--- src/rtl/rx_top.sv ---
// UART receiver: 2-flop line synchronizer, mid-bit sampling, even-parity and stop-bit checks.
// Latency: RX_VALID pulses OVERSAMPLE/2 cycles into the stop bit (cycle 168 after the synced start edge at defaults).
// Backpressure: none; the stream is free-running and each word is presented for exactly one cycle.
module rx_top #(
    parameter int DATA_WIDTH = 8,
    parameter int OVERSAMPLE = 16
) (
    input  logic                  RX_CLK,
    input  logic                  RX_RST,
    input  logic                  RX_DATA,
    output logic [DATA_WIDTH-1:0] DATA_OUT,
    output logic                  RX_VALID,
    output logic                  PARITY_ERR,
    output logic                  FRAME_ERR,
    output logic                  RX_BUSY
);

    localparam int TW = (OVERSAMPLE > 2) ? $clog2(OVERSAMPLE) : 1;
    localparam int BW = $clog2(DATA_WIDTH + 1);

    localparam logic [TW-1:0] TICK_SAMPLE = TW'(OVERSAMPLE / 2 - 1);
    localparam logic [TW-1:0] TICK_LAST   = TW'(OVERSAMPLE - 1);
    localparam logic [BW-1:0] BIT_LAST    = BW'(DATA_WIDTH - 1);

    typedef enum logic [2:0] {
        IDLE      = 3'd0,
        START     = 3'd1,
        DATA      = 3'd2,
        PARITY    = 3'd3,
        STOP      = 3'd4,
        WAIT_HIGH = 3'd5
    } state_t;

    state_t                  state;
    state_t                  state_nxt;
    logic                    sync1;
    logic                    sync2;
    logic                    line;
    logic [TW-1:0]           tick;
    logic [BW-1:0]           bitcnt;
    logic [DATA_WIDTH-1:0]   shift;
    logic                    par_bit;
    logic                    sample_pt;
    logic                    tick_last;
    logic                    last_bit;

    // Two-flop synchronizer; resets to the idle-high level so reset never looks like a start edge.
    always_ff @(posedge RX_CLK) begin
        if (RX_RST) begin
            sync1 <= 1'b1;
            sync2 <= 1'b1;
        end else begin
            sync1 <= RX_DATA;
            sync2 <= sync1;
        end
    end

    assign line = sync2;

    // State register.
    always_ff @(posedge RX_CLK) begin
        if (RX_RST) begin
            state <= IDLE;
        end else begin
            state <= state_nxt;
        end
    end

    // Next-state logic: every bit period lasts OVERSAMPLE ticks, decisions happen at the mid-bit sample.
    always_comb begin
        state_nxt = state;
        case (state)
            IDLE: begin
                if (!line) begin
                    state_nxt = START;
                end
            end
            START: begin
                if (sample_pt && line) begin
                    state_nxt = IDLE;
                end else if (tick_last) begin
                    state_nxt = DATA;
                end
            end
            DATA: begin
                if (tick_last && last_bit) begin
                    state_nxt = PARITY;
                end
            end
            PARITY: begin
                if (tick_last) begin
                    state_nxt = STOP;
                end
            end
            STOP: begin
                // Leaving at the stop sample gives IDLE half a bit of slack before a back-to-back start.
                if (sample_pt) begin
                    state_nxt = line ? IDLE : WAIT_HIGH;
                end
            end
            WAIT_HIGH: begin
                if (line) begin
                    state_nxt = IDLE;
                end
            end
            default: state_nxt = IDLE;
        endcase
    end

    // Decoded strobes and the busy flag.
    always_comb begin
        sample_pt = (tick == TICK_SAMPLE);
        tick_last = (tick == TICK_LAST);
        last_bit  = (bitcnt == BIT_LAST);
        RX_BUSY   = (state != IDLE);
    end

    // Tick counter: the IDLE cycle that sees the falling edge counts as tick 0 of the start bit,
    // so START is entered at tick 1 and the start sample lands exactly OVERSAMPLE/2-1 cycles after the edge.
    always_ff @(posedge RX_CLK) begin
        if (RX_RST) begin
            tick <= '0;
        end else if (state_nxt != state) begin
            tick <= (state == IDLE) ? TW'(1) : '0;
        end else if (state == IDLE || state == WAIT_HIGH || tick_last) begin
            tick <= '0;
        end else begin
            tick <= tick + TW'(1);
        end
    end

    // Data bit counter, advanced at the end of each data bit period.
    always_ff @(posedge RX_CLK) begin
        if (RX_RST) begin
            bitcnt <= '0;
        end else if (state == DATA) begin
            if (tick_last) begin
                bitcnt <= bitcnt + BW'(1);
            end
        end else begin
            bitcnt <= '0;
        end
    end

    // Shift register fills from the top so the first (LSB) bit ends up in bit 0 after DATA_WIDTH samples.
    always_ff @(posedge RX_CLK) begin
        if (RX_RST) begin
            shift   <= '0;
            par_bit <= 1'b0;
        end else begin
            if (state == DATA && sample_pt) begin
                shift <= {line, shift[DATA_WIDTH-1:1]};
            end
            if (state == PARITY && sample_pt) begin
                par_bit <= line;
            end
        end
    end

    // Result registers: updated with status on every completed frame, errored or not.
    always_ff @(posedge RX_CLK) begin
        if (RX_RST) begin
            DATA_OUT   <= '0;
            RX_VALID   <= 1'b0;
            PARITY_ERR <= 1'b0;
            FRAME_ERR  <= 1'b0;
        end else begin
            RX_VALID <= 1'b0;
            if (state == STOP && sample_pt) begin
                RX_VALID   <= 1'b1;
                DATA_OUT   <= shift;
                PARITY_ERR <= par_bit ^ (^shift);
                FRAME_ERR  <= ~line;
            end
        end
    end

endmodule

--- config.mk ---
export PLATFORM = asap7
export DESIGN_NAME = rx_top
export DESIGN_NICKNAME = d
export VERILOG_FILES = /design/src/rtl/rx_top.sv
export SDC_FILE = /design/constraint.sdc
export NUM_CORES = 1
export LEC_CHECK = 0
export ABC_AREA = 1
export BUFFER_PORTS_ARGS = -buffer_cell BUFx2_ASAP7_75t_R
export CAP_MARGIN = 20
export CORE_ASPECT_RATIO = 0.5
export CORE_MARGIN = 2.5
export CORE_UTILIZATION = 31
export CORNER = TC
export CTS_BUF_LIST = BUFx4_ASAP7_75t_R BUFx8_ASAP7_75t_R
export CTS_CLUSTER_DIAMETER = 25
export DETAILED_ROUTE_END_ITERATION = 8
export GPL_TIMING_DRIVEN = 0
export PLACE_DENSITY = 0.52
export SYNTH_ARGS = -nofsm -noshare
export SYNTH_HDL_FRONTEND = slang
export SYNTH_SLANG_ARGS = --single-unit
export TNS_END_PERCENT = 30
--- constraint.sdc ---
# times in ps, capacitances in fF
create_clock -name RX_CLK -period 289 [get_ports RX_CLK]
set_clock_uncertainty 15 [all_clocks]
set_input_delay 57.8 -clock RX_CLK [delete_from_list [all_inputs] [get_ports RX_CLK]]
set_output_delay 57.8 -clock RX_CLK [all_outputs]
set_load 3 [all_outputs]
; Yosys cells after proc, flatten, opt, wreduce, memory -nomap -nowiden
; Cells that the tools add are included.
[word_totals]
reg_bits = 33
in_bits = 3
out_inout_bits = 12
wordCells = 49
[classes]
addsub = 2
eq_ne = 9
n_mux = 13
bitwise_logic = 3
reduce_logical = 11
[op_table]
columns = cell, count
row1 = 2-to-1 mux 3 bit, 8
row2 = one-hot mux 3 bit (6 select lines), 1
row3 = adder 4 x 1 -> 4 bit (second input constant), 2
row4 = == test 4 x 3 -> 1 bit (second input constant), 2
row5 = 2-to-1 mux 4 bit, 2
row6 = XOR reduction 8 bit, 1
row7 = == test 3 x 2 -> 1 bit (second input constant), 2
row8 = == test 3 bit (second input constant), 2
row9 = logical AND 1 bit, 5
row10 = == test 4 bit (second input constant), 1
row11 = == test 3 x 1 -> 1 bit (second input constant), 1
row12 = logical NOT 3 bit, 1
row13 = inequality test 3 bit, 1
row14 = nonzero test 3 bit, 1
row15 = logical OR 1 bit, 2
row16 = 2-to-1 mux 1 bit, 2
row17 = NOT 1 bit, 2
row18 = OR reduction 2 bit, 1
row19 = bitwise XOR 1 bit, 1

; Depth between registers and ports, before layout
; Gate-level depths: netlist (run 1).
[depth]
word_depth = 6
mapped_depth = 12
ltp_nobuf = 12

; Least setup slack after synthesis (run 1)
; OpenSTA, ideal clock, no wires.
[synth_path]
path_kind = register to register
start = register tick[0]
end = register tick[0]
setup_time_ps = 20.2
t_arrival_ps = 268.0
required_time_ps = 253.8
setup_slack_ps = -14.2
stages_incl_launch_ff = 11
n_path_buf = 0
synth_period_minus_slack_ps = 303.2
path_cell_list = DFFHQNx1 -> NOR2x2 -> NAND2x2 -> INVx4 -> NOR2x2 -> NOR2x2 -> NAND3x2 -> NOR3x1 -> OAI21x1 -> NOR2x1 -> NOR2x2
[synth_via]
elab_chain_cells = 6
word_cells_on_any_way = 15
classes_between = add/sub: 1 / eq/ne: 3 / mux: 8 / reduce/logical: 3
[synth_rtl]
columns = item, line_no
row1 = start: declaration, 39  ; logic [TW-1:0] tick;
row2 = start signal: assignment, 124  ; tick <= (state == IDLE) ? TW'(1) : '0;
row3 = start signal: assignment, 128  ; tick <= tick + TW'(1);
row4 = == test 4 bit or == test 4 x 3 -> 1 bit (tied branches), "113, 112"
row5 = 2-to-1 mux 3 bit (tied with other cells), 81  ; end else if (tick_last) begin
row6 = 2-to-1 mux 3 bit (on tied branches), "79, 86"
row7 = one-hot mux 3 bit (6 select lines), 72  ; case (state)
row8 = inequality test 3 bit, 123  ; end else if (state_nxt != state) begin
row9 = 2-to-1 mux 4 bit (*), 123
; Mark *: on every way between the ends. The rest lies on a longest branch, timed or not.
; A chain may end at the register's enable or synchronous reset.

; Worst setup path in the final report (run 1)
[layout_path]
start = register tick[0]
end = register tick[3]
; Same word-level chain as after synthesis.

==> flow_summary_export.csv, run 1 <==
group,metric,value,unit
outcome,outcome,"finished, violations left",
outcome,violations,"setup timing",
die,rows,23,
yosys,ys_types,29,
sta,hold_violations,0,
power,power_leakage,33.52,nW
worst_setup_path,worstReg2RegStart,"tick[0]$_SDFF_PP0_",
yosys,netlist_instances,202,
yosys,synth_top_area_share,0.3560,
worst_setup_path,cp_num_buf_inv,2,
finish,diodes,0,
sta,period_share,1.012,
worst_setup_path,crit_required,317,ps
die,io_pins,15,
finish,layout.nets,239,
yosys,ys_ff_latch,33,
grt,grt_pass1_wl,746,µm
routing,num_vias,1684,
place,place_ws,-37.67,ps
routing,drtAntennaViolNets,0,
yosys,ys_seq_area_frac,0.3560,
yosys,synth_area_leaders,"DFFHQNx1 36%, OA21x2 6.8%, AO21x1 4.9%",
routing,routedWlPerCell,1.629,µm
cts,postCtsHoldBufs,0,
cts,clk_pin_slew,21,ps
grt,globalRouteTotalUtil,0.02696,
sta,fmax,3419,MHz
yosys,yosysWarnings,1,
cts,clockBufferDepth,2,
sta,period_minus_slack,292.5,ps
worst_setup_path,start_kind,"flop",
worst_setup_path,reg2reg_to,"tick[3]$_SDFF_PP0_",
power,total_power,0.2551,mW
routing,drtIter0Drc,51,
sta,setup_viol,2,
sta,worst_slack,-3.482,ps
worst_hold_path,hold_path_class,"primary input to flop",
worst_setup_path,slowest_stage,"DFFHQNx1",
yosys,avgSynthCellArea,0.1338,µm²
place,place_area,29.39,µm²
worst_setup_path,crit_end,"tick[3]$_SDFF_PP0_",
worst_setup_path,end_kind,"flop",
worst_setup_path,startpoint,"tick[0]$_SDFF_PP0_",
power,power_density,8053,nW/µm²
grt,grt_max_degree,11,
grt,gr-total-overflow,0,
yosys,synth_area,27.03,µm²
place,dpl.hpwl,354.2,µm
cts,h-tree-depth,2,
cts,cts_root_buffer,"BUFx4",
die,dieArea,211.2,µm²
place,port_buffers,14,
routing,vias_per_cell,5.951,
finish,drive_above_1_share,0.4599,
die,die_y,11.60,µm
routing,dr.pass1.iters,3,
power,worst_ir_drop_vdd,0.003579,V
sta,worst_slew_pin_slew,63.33,ps
routing,wirelength,461,µm
yosys,synth_fp_nets,205,
finish,final_area,31.68,µm²
yosys,synth_top_area_cell,"DFFHQNx1",
run,max-cap-violations,0,
worst_setup_path,crit_arrival,321,ps
die,start_util,0.3317,
cts,insertion_delay,55,ps
sta,drv_slew,0,
worst_setup_path,rrSetupSlack,-3,ps
grt,grt_pass1_vias,1577,
worst_setup_path,reg2reg_depth,10,
worst_setup_path,path_cells,"NOR2x2 > NAND2x2 > BUFx6f > NOR2x2 > NAND2x1 > NAND3x2 > NOR3x1 > OAI21x1 > BUFx6f > AOI211x1",
worst_setup_path,cp.depth,10,
die,die_w,18.21,µm
sta,rsz0062_at_grt,"yes",
worst_setup_path,worst-setup-path-type,"flop to flop",
cts,cts_sinks,33,
finish,area_growth,17.21,%
sta,relSlewSlack,0.8021,
routing,drc,0,
die,design.core.area,81.49,µm²
cts,cts_tree,"done",
worst_setup_path,slowest_delay,68,ps
worst_setup_path,crit_fanout,4,
place,globalplace.congestion,0.5265,
cts,numCtsBuffers,5,
worst_setup_path,cp_top_family,"simple AND/OR/NAND/NOR gates",
-- per-layer routing --
layer | vias up | GRT usage | routed length, µm
M7 | - | 0 | 0
M6 | 0 | 0 | 0
M5 | 0 | 0.007882 | 11
M4 | 14 | 0.008566 | 20
M3 | 43 | 0.05009 | 215
M2 | 911 | 0.06408 | 213
M1 | 716 | - | -
-- kinds of logic after synthesis --
family | synth area share
flops | 0.3560
buf+inv | 0.09115
xor+xnor | 0.05933
compound gates | 0.2093
simple gates | 0.2843
-- cells in the mapped netlist --
cell,n
INVx2,5
BUFx2,2
NAND2x1,14
NAND3x2,2
AO21x1,15
OAI21x1,5
NOR3x1,7
INVx1,25
AND3x4,1
AOI211x1,1
AOI21x1,7
DFFHQNx1,33
NAND3x1,2
AND2x4,1
XNOR2x2,2
BUFx4f,1
NOR2x2,6
OA21x2,18
NAND2x2,7
AND2x2,4
AND3x1,7
OR3x1,3
OR2x2,1
INVx4,3
NOR2x1,10
BUFx6f,3
OA211x2,8
INVx6,1
XOR2x2,8
-- layout by cell type (no fill, tap or decap), drive strengths merged --
| cell type | synthesis | final |
|---|---|---|
| BUF | 6 | 40 |
| INV | 34 | 35 |
| OA21 | 18 | 18 |
| OAI21 | 5 | 5 |
| AND2 | 5 | 5 |
| AND3 | 8 | 8 |
| AOI21 | 7 | 7 |
| NOR3 | 7 | 7 |
| OR3 | 3 | 3 |
| NOR2 | 16 | 16 |
| XOR2 | 8 | 8 |
| XNOR2 | 2 | 2 |
| OR2 | 1 | 1 |
| NAND2 | 21 | 21 |
| DFFHQN | 33 | 33 |
| NAND3 | 4 | 4 |
| OA211 | 8 | 8 |
| AOI211 | 1 | 1 |
| AO21 | 15 | 15 |
-- how the worst min path moves through the flow --
| stage | startpoint | endpoint | slack [ps] | depth (start not counted) |
|---|---|---|---|---|
| finish | RX_RST | par_bit$_SDFFE_PP0P_ | 7 | 2 |
| global route | RX_DATA | sync1$_SDFF_PP1_ | 7 | 2 |
| CTS | RX_RST | par_bit$_SDFFE_PP0P_ | 7 | 2 |
| detailed placement | sync1$_SDFF_PP1_ | line$_SDFF_PP1_ | 32 | 1 |
| global placement | sync1$_SDFF_PP1_ | line$_SDFF_PP1_ | 32 | 1 |
| floorplan | sync1$_SDFF_PP1_ | line$_SDFF_PP1_ | 31 | 1 |
-- per-stage QoR --
stage	std cells	setup TNS [ps]	hold slack (ps)	util
2_1_floorplan	202	-13.37	30.62	-
3_3_place_gp	262	-99.91	32.31	0.3607
3_5_place_dp	262	-112.1	31.67	0.3607
4_1_cts	278	-42.28	6.907	0.3818
5_1_grt	283	-50.72	6.942	0.3888
6_report	283	-5.587	7.084	0.3888
-- flip-flops by register name, indices dropped and copies added (netlist names) --
register / cells
DATA_OUT: 8
shift: 8
bitcnt: 4
tick: 4
state: 3
FRAME_ERR: 1
PARITY_ERR: 1
RX_VALID: 1
line: 1
par_bit: 1
sync1: 1
-- layout make-up --
type | count | area, µm²
repair buffers | 27 | 2.333
well taps | 46 | 1.341
clock buffers | 7 | 0.7873
flip-flops and latches | 33 | 9.623
clock inverters | 1 | 0.07290
multi-input cells | 129 | 15.00
plain buffers | 6 | 0.7144
inverters | 34 | 1.808
fillers | 411 | 49.81
-- what timing repair did --
item	4_1_cts	5_1_grt
endpoints found under the setup margin	5	5
gates cloned	0	0
gates resized for setup	3	2
setup buffers	8	5
endpoints found under the hold margin	0	0
pin swaps	7	6
-- power breakdown --
part / internal (mW) / leakage, nW / switching, mW / total (mW)
logic: 0.00873 / 25.3 / 0.0112 / 0.0199
clock network: 0.0503 / 1.03 / 0.0484 / 0.0986
registers: 0.135 / 7.23 / 0.00110 / 0.137
Power figures use the tool's default switching activity.
==> run 2: changes to the inputs <==
- GPL_TIMING_DRIVEN: 0 -> 1
==> run 2 against run 1 <==
The run now ends clean; final area up 6.4%; combinational power up 18%; worst hold slack worse by 1.1 ps; clock power down 0.6%; core utilization up 2.5 points; total power up 1.1%; critical path type unchanged; critical endpoint unchanged; largest power group unchanged.
==> flow_summary_export.csv, run 2 (same netlist as run 1, synthesis figures left out) <==
group,metric,value,unit
sta,worst_slew_pin_slew,63.80,ps
cts,insertion_delay,55,ps
sta,period_share,0.9995,
die,die_w,18.21,µm
sta,worst_slack,0.1408,ps
power,total_power,0.2578,mW
grt,grt_max_degree,17,
finish,top_regs,"DATA_OUT: 8 flops, shift: 8 flops",
power,power_leakage,37.97,nW
grt,globalRouteTotalUtil,0.02946,
finish,final_util,0.4138,
finish,area_growth,24.76,%
finish,layout.nets,264,
worst_setup_path,worst-setup-path-type,"flop to flop",
finish,final_cell_mix,"41 x BUFx3, 32 x DFFHQNx1, 25 x INVx1, 18 x OA21x2, 15 x AO21x1",
outcome,outcome,"finished clean",
routing,routedWlPerCell,1.558,µm
place,dp.cells,289,
routing,dr.pass1.iters,3,
cts,cts_sinks,33,
die,start_util,0.3317,
cts,cts_root_buffer,"BUFx4",
worst_hold_path,hold_start,"RX_RST",
cts,h-tree-depth,2,
die,rows,23,
sta,drv_slew,0,
sta,period_minus_slack,288.9,ps
place,globalplace.congestion,0.5285,
worst_setup_path,start_kind,"flop",
routing,drc,0,
place,place_ws,-10.49,ps
power,worst_ir_drop_vdd,0.002660,V
place,dpl.hpwl,377.9,µm
worst_setup_path,reg2reg_to,"tick[3]$_SDFF_PP0_",
finish,fill_cells,423,
worst_hold_path,hold_path_class,"primary input to flop",
worst_setup_path,slowest_stage,"DFFHQNx1",
worst_setup_path,cp_top_family,"simple AND/OR/NAND/NOR gates",
routing,drtAntennaViolNets,0,
finish,register_area,9.637,µm²
die,io_pins,15,
cts,clockBufferDepth,2,
worst_setup_path,crit_required,315,ps
routing,wirelength,480,µm
sta,holdWs,6.003,ps
worst_setup_path,reg2reg_depth,10,
sta,setup_viol,0,
die,dieArea,211.2,µm²
sta,fmax,3462,MHz
finish,stdcell_count,308,
worst_setup_path,end_kind,"flop",
cts,clk_pin_slew,21,ps
sta,hold_violations,0,
worst_setup_path,worstReg2RegStart,"tick[1]$_SDFF_PP0_",
cts,cts_tree,"done",
worst_hold_path,whs_endpoint,"par_bit$_SDFFE_PP0P_",
routing,num_vias,1791,
routing,vias_per_cell,5.815,
finish,multi_input_area,15.00,µm²
sta,relSlewSlack,0.8006,
sta,rsz0062_at_grt,"yes",
worst_setup_path,cp_num_buf_inv,2,
worst_setup_path,crit_arrival,315,ps
finish,diodes,0,
grt,gr-total-overflow,0,
cts,numCtsBuffers,5,
routing,drtIter0Drc,71,
worst_hold_path,whs_path_depth,2,
worst_setup_path,critical_path.most_common_cell,"NAND2x2",
run,max-cap-violations,0,
die,die_y,11.60,µm
grt,grt_pass1_wl,804,µm
die,design.core.area,81.49,µm²
grt,grt_pass1_vias,1737,
finish,drive_above_1_share,0.5153,
worst_setup_path,slowest_delay,65,ps
power,power_density,7645,nW/µm²
finish,final_common_cell,"BUFx3",
cts,postCtsHoldBufs,0,
worst_setup_path,rrSetupSlack,0.1,ps
worst_setup_path,crit_fanout,6,
place,port_buffers,14,
worst_setup_path,path_cells,"NOR2x2 > NAND2x2 > BUFx3 > NAND2x2 > NAND2x1 > NOR3x1 > AOI21x1 > OAI21x1 > BUFx6f > AOI211x1",
## run 2: cell types whose count changed in the layout (fill, tap and decap cells not counted), sizes merged
cell | previous run | this run
BUF | 40 | 65
## run 2: layout make-up
cell class,count,area share
Tap cell,46,0.03978
Clock inverter,1,0.002162
Clock buffer,7,0.02335
Timing Repair Buffer,58,0.1518
Sequential cell,33,0.2858
Inverter,34,0.05231
Multi-Input combinational cell,129,0.4449
## run 2: repair_timing
action | CTS | global route
gates resized for setup | 2 | 1
setup endpoints to repair | 2 | 4
pin swaps | 3 | 4
setup buffers | 10 | 2
## run 2: layer usage
| layer | GRT usage | wire (µm) | vias to the layer above |
|---|---|---|---|
| M7 | 0 | 0 | - |
| M1 | - | - | 766 |
| M4 | 0.01043 | 30 | 14 |
| M5 | 0.009612 | 13 | 0 |
| M6 | 0 | 0 | 0 |
| M2 | 0.06669 | 212 | 953 |
| M3 | 0.05609 | 224 | 58 |
## run 2: worst max-delay path by stage
| stage | end | startpoint | cells past startpoint | slack [ps] |
|---|---|---|---|---|
| after floorplan | tick[0]$_SDFF_PP0_ | tick[0]$_SDFF_PP0_ | 9 | -13 |
| after global placement | tick[0]$_SDFF_PP0_ | tick[0]$_SDFF_PP0_ | 10 | -8 |
| after detailed placement | tick[0]$_SDFF_PP0_ | tick[0]$_SDFF_PP0_ | 10 | -10 |
| after CTS | tick[0]$_SDFF_PP0_ | tick[1]$_SDFF_PP0_ | 11 | -1 |
| after global routing | tick[3]$_SDFF_PP0_ | tick[1]$_SDFF_PP0_ | 10 | -10 |
| final | tick[3]$_SDFF_PP0_ | tick[1]$_SDFF_PP0_ | 10 | 0.1 |
## run 2: stage by stage
step	area, µm²	TNS (ps)
2_1_floorplan	27.03	-13.37
3_3_place_gp	31.70	-8.160
3_5_place_dp	31.70	-10.49
4_1_cts	33.49	-2.126
5_1_grt	33.72	-30.11
6_report	33.72	0
## run 2: power breakdown
| part | internal [mW] | switching [mW] |
|---|---|---|
| Sequential | 0.136 | 0.000824 |
| Combinational | 0.0113 | 0.0121 |
| Clock | 0.0502 | 0.0478 |
==> run 3: changes to the inputs <==
- PLACE_DENSITY: 0.52 -> 0.51
- clock period: 289 -> 270 ps (I/O delays scaled with it)
==> run 3 against run 2 <==
The run now ends with setup timing unresolved; critical path type unchanged; first-iteration DRC count fell by 25%; clock power rose by 8%; total power rose by 7.3%; largest power group unchanged; sequential power rose by 7%.
==> flow_summary_export.csv, run 3 (same netlist as run 1, synthesis figures left out) <==
group,metric,value,unit
worst_setup_path,path_cells,"NOR2x2 > NAND2x2 > BUFx6f > INVx4 > NOR2x2 > NOR2x2 > NAND3x2 > BUFx3 > OAI21x1 > AOI21x1 > OAI21x1 > NOR2x2",
sta,period_minus_slack,291.4,ps
finish,final_util,0.4224,
worst_setup_path,crit_arrival,321,ps
sta,period_share,1.079,
power,power_leakage,39.72,nW
routing,wirelength,506,µm
grt,globalRouteTotalUtil,0.03007,
worst_setup_path,end_kind,"flop",
sta,worst_slack,-21.38,ps
routing,drtIter0Drc,53,
sta,drv_slew,0,
place,dp.cells,294,
die,dieArea,211.2,µm²
power,swShare,0.2380,
die,design.core.area,81.49,µm²
worst_setup_path,start_kind,"flop",
worst_setup_path,cp_top_family,"simple AND/OR/NAND/NOR gates",
place,port_buffers,14,
grt,gr-total-overflow,0,
die,rows,23,
place,place_ws,-27.60,ps
worst_setup_path,worst-setup-path-type,"flop to flop",
power,combinationalPowerShare,0.091,
cts,clockBufferDepth,2,
die,io_pins,15,
cts,insertion_delay,55,ps
sta,fmax,3432,MHz
finish,fill_cells,394,
routing,routedWlPerCell,1.622,µm
power,clockPowerShare,0.382,
power,switching_power,0.06586,mW
finish,area_growth,27.35,%
sta,hold_violations,0,
place,globalplace.congestion,0.5392,
finish,diodes,0,
cts,numCtsBuffers,5,
routing,drc,0,
cts,postCtsHoldBufs,0,
run,max-cap-violations,0,
die,start_util,0.3317,
worst_hold_path,hold_path_class,"primary input to flop",
sta,relSlewSlack,0.7531,
grt,grt_pass1_vias,1742,
worst_setup_path,slowest_delay,65,ps
cts,h-tree-depth,2,
sta,worst_slew_pin_slew,78.99,ps
routing,num_vias,1843,
worst_setup_path,cp_num_buf_inv,3,
finish,layout.nets,268,
routing,drtAntennaViolNets,0,
outcome,outcome,"finished, violations left",
cts,cts_tree,"done",
die,die_w,18.21,µm
grt,grt_max_degree,12,
finish,final_common_cell,"BUFx3",
worst_hold_path,hold_start,"RX_RST",
finish,final_area,34.42,µm²
cts,cts_root_buffer,"BUFx4",
cts,cts_sinks,33,
die,die_y,11.60,µm
sta,rsz0062_at_grt,"yes",
routing,dr.pass1.iters,3,
place,dpl.hpwl,389.2,µm
sta,holdWs,2.090,ps
routing,vias_per_cell,5.907,
worst_setup_path,slowest_stage,"DFFHQNx1",
power,p_seq_frac,0.527,
outcome,violations,"setup timing",
worst_setup_path,critical_path.most_common_cell,"NOR2x2",
power,cellInternalPower,0.2108,mW
worst_setup_path,worstReg2RegStart,"tick[1]$_SDFF_PP0_",
power,power_density,8039,nW/µm²
finish,top_regs,"DATA_OUT: 8 flops, shift: 8 flops",
power,worst_ir_drop_vdd,0.002457,V
finish,final_cell_mix,"40 x BUFx3, 32 x DFFHQNx1, 25 x INVx1, 18 x OA21x2, 15 x AO21x1",
cts,clk_pin_slew,22,ps
worst_setup_path,crit_fanout,5,
worst_setup_path,startpoint,"tick[1]$_SDFF_PP0_",
place,place_area,32.19,µm²
sta,setup_viol,5,
grt,grt_pass1_wl,826,µm
finish,stdcell_count,312,
worst_setup_path,crit_required,300,ps
finish,drive_above_1_share,0.5263,
-- run 3: changes by cell type in the layout (fill, tap and decap cells not counted), sizes merged --
cell	delta
BUF	+4
-- run 3: power groups by stage --
stage	logic (mW)	clock network [mW]	registers [mW]
floorplan	0.0160	0	0.152
global placement	0.0229	0	0.152
detailed placement	0.0230	0	0.152
CTS	0.0254	0.108	0.146
global route	0.0263	0.111	0.146
finish	0.0251	0.106	0.146
-- run 3: repair_timing --
| item | CTS | global route |
|---|---|---|
| setup endpoints to repair | 13 | 12 |
| pin swaps | 6 | 8 |
| setup buffers | 5 | 5 |
| gates resized for setup | 5 | 4 |
| hold endpoints to repair | 0 | 0 |
-- run 3: path summary, 6_finish.rpt --
kind / slack (ps) / cells after the start / to
setup / recovery: -21 / 12 / tick[0]$_SDFF_PP0_
hold / removal: 2 / 2 / par_bit$_SDFFE_PP0P_
setup reg to reg: -21 / 12 / tick[0]$_SDFF_PP0_
hold reg to reg: 29 / 1 / line$_SDFF_PP1_
-- run 3: through the flow --
| step | total power, mW | TNS, ps |
|---|---|---|
| after floorplan | 0.1683 | -79.83 |
| after global placement | 0.1751 | -118.3 |
| after detailed placement | 0.1751 | -127.5 |
| after CTS | 0.2790 | -112.2 |
| after global routing | 0.2837 | -143.9 |
| final | 0.2767 | -83.91 |
-- run 3: cell type report --
type / instances / area (µm²) / share of cell area
Clock buffer: 7 / 0.7873 / 0.02287
Clock inverter: 1 / 0.07290 / 0.002118
Inverter: 34 / 1.764 / 0.05125
Multi-Input combinational cell: 129 / 15.06 / 0.4375
Tap cell: 46 / 1.341 / 0.03897
Sequential cell: 33 / 9.637 / 0.2800
Timing Repair Buffer: 62 / 5.759 / 0.1673
-- run 3: routing by layer --
| metal | vias up | track usage | share of wire | wire length (µm) |
|---|---|---|---|---|
| M7 | - | 0 | 0 | 0 |
| M4 | 16 | 0.009125 | 0.063 | 32 |
| M6 | 0 | 0 | 0 | 0 |
| M2 | 991 | 0.06989 | 0.43 | 219 |
| M1 | 774 | - | - | - |
| M3 | 62 | 0.05609 | 0.47 | 237 |
| M5 | 0 | 0.01077 | 0.032 | 16 |
-- run 3: worst reg2reg max path, stage by stage (launching register included) --
cell and delay (ps):
DFFHQNx1 65, NOR2x2 27, NAND2x2 25, BUFx6f 23, INVx4 8, NOR2x2 12
NOR2x2 16, NAND3x2 18, BUFx3 23, OAI21x1 11, AOI21x1 14, OAI21x1 15
NOR2x2 11
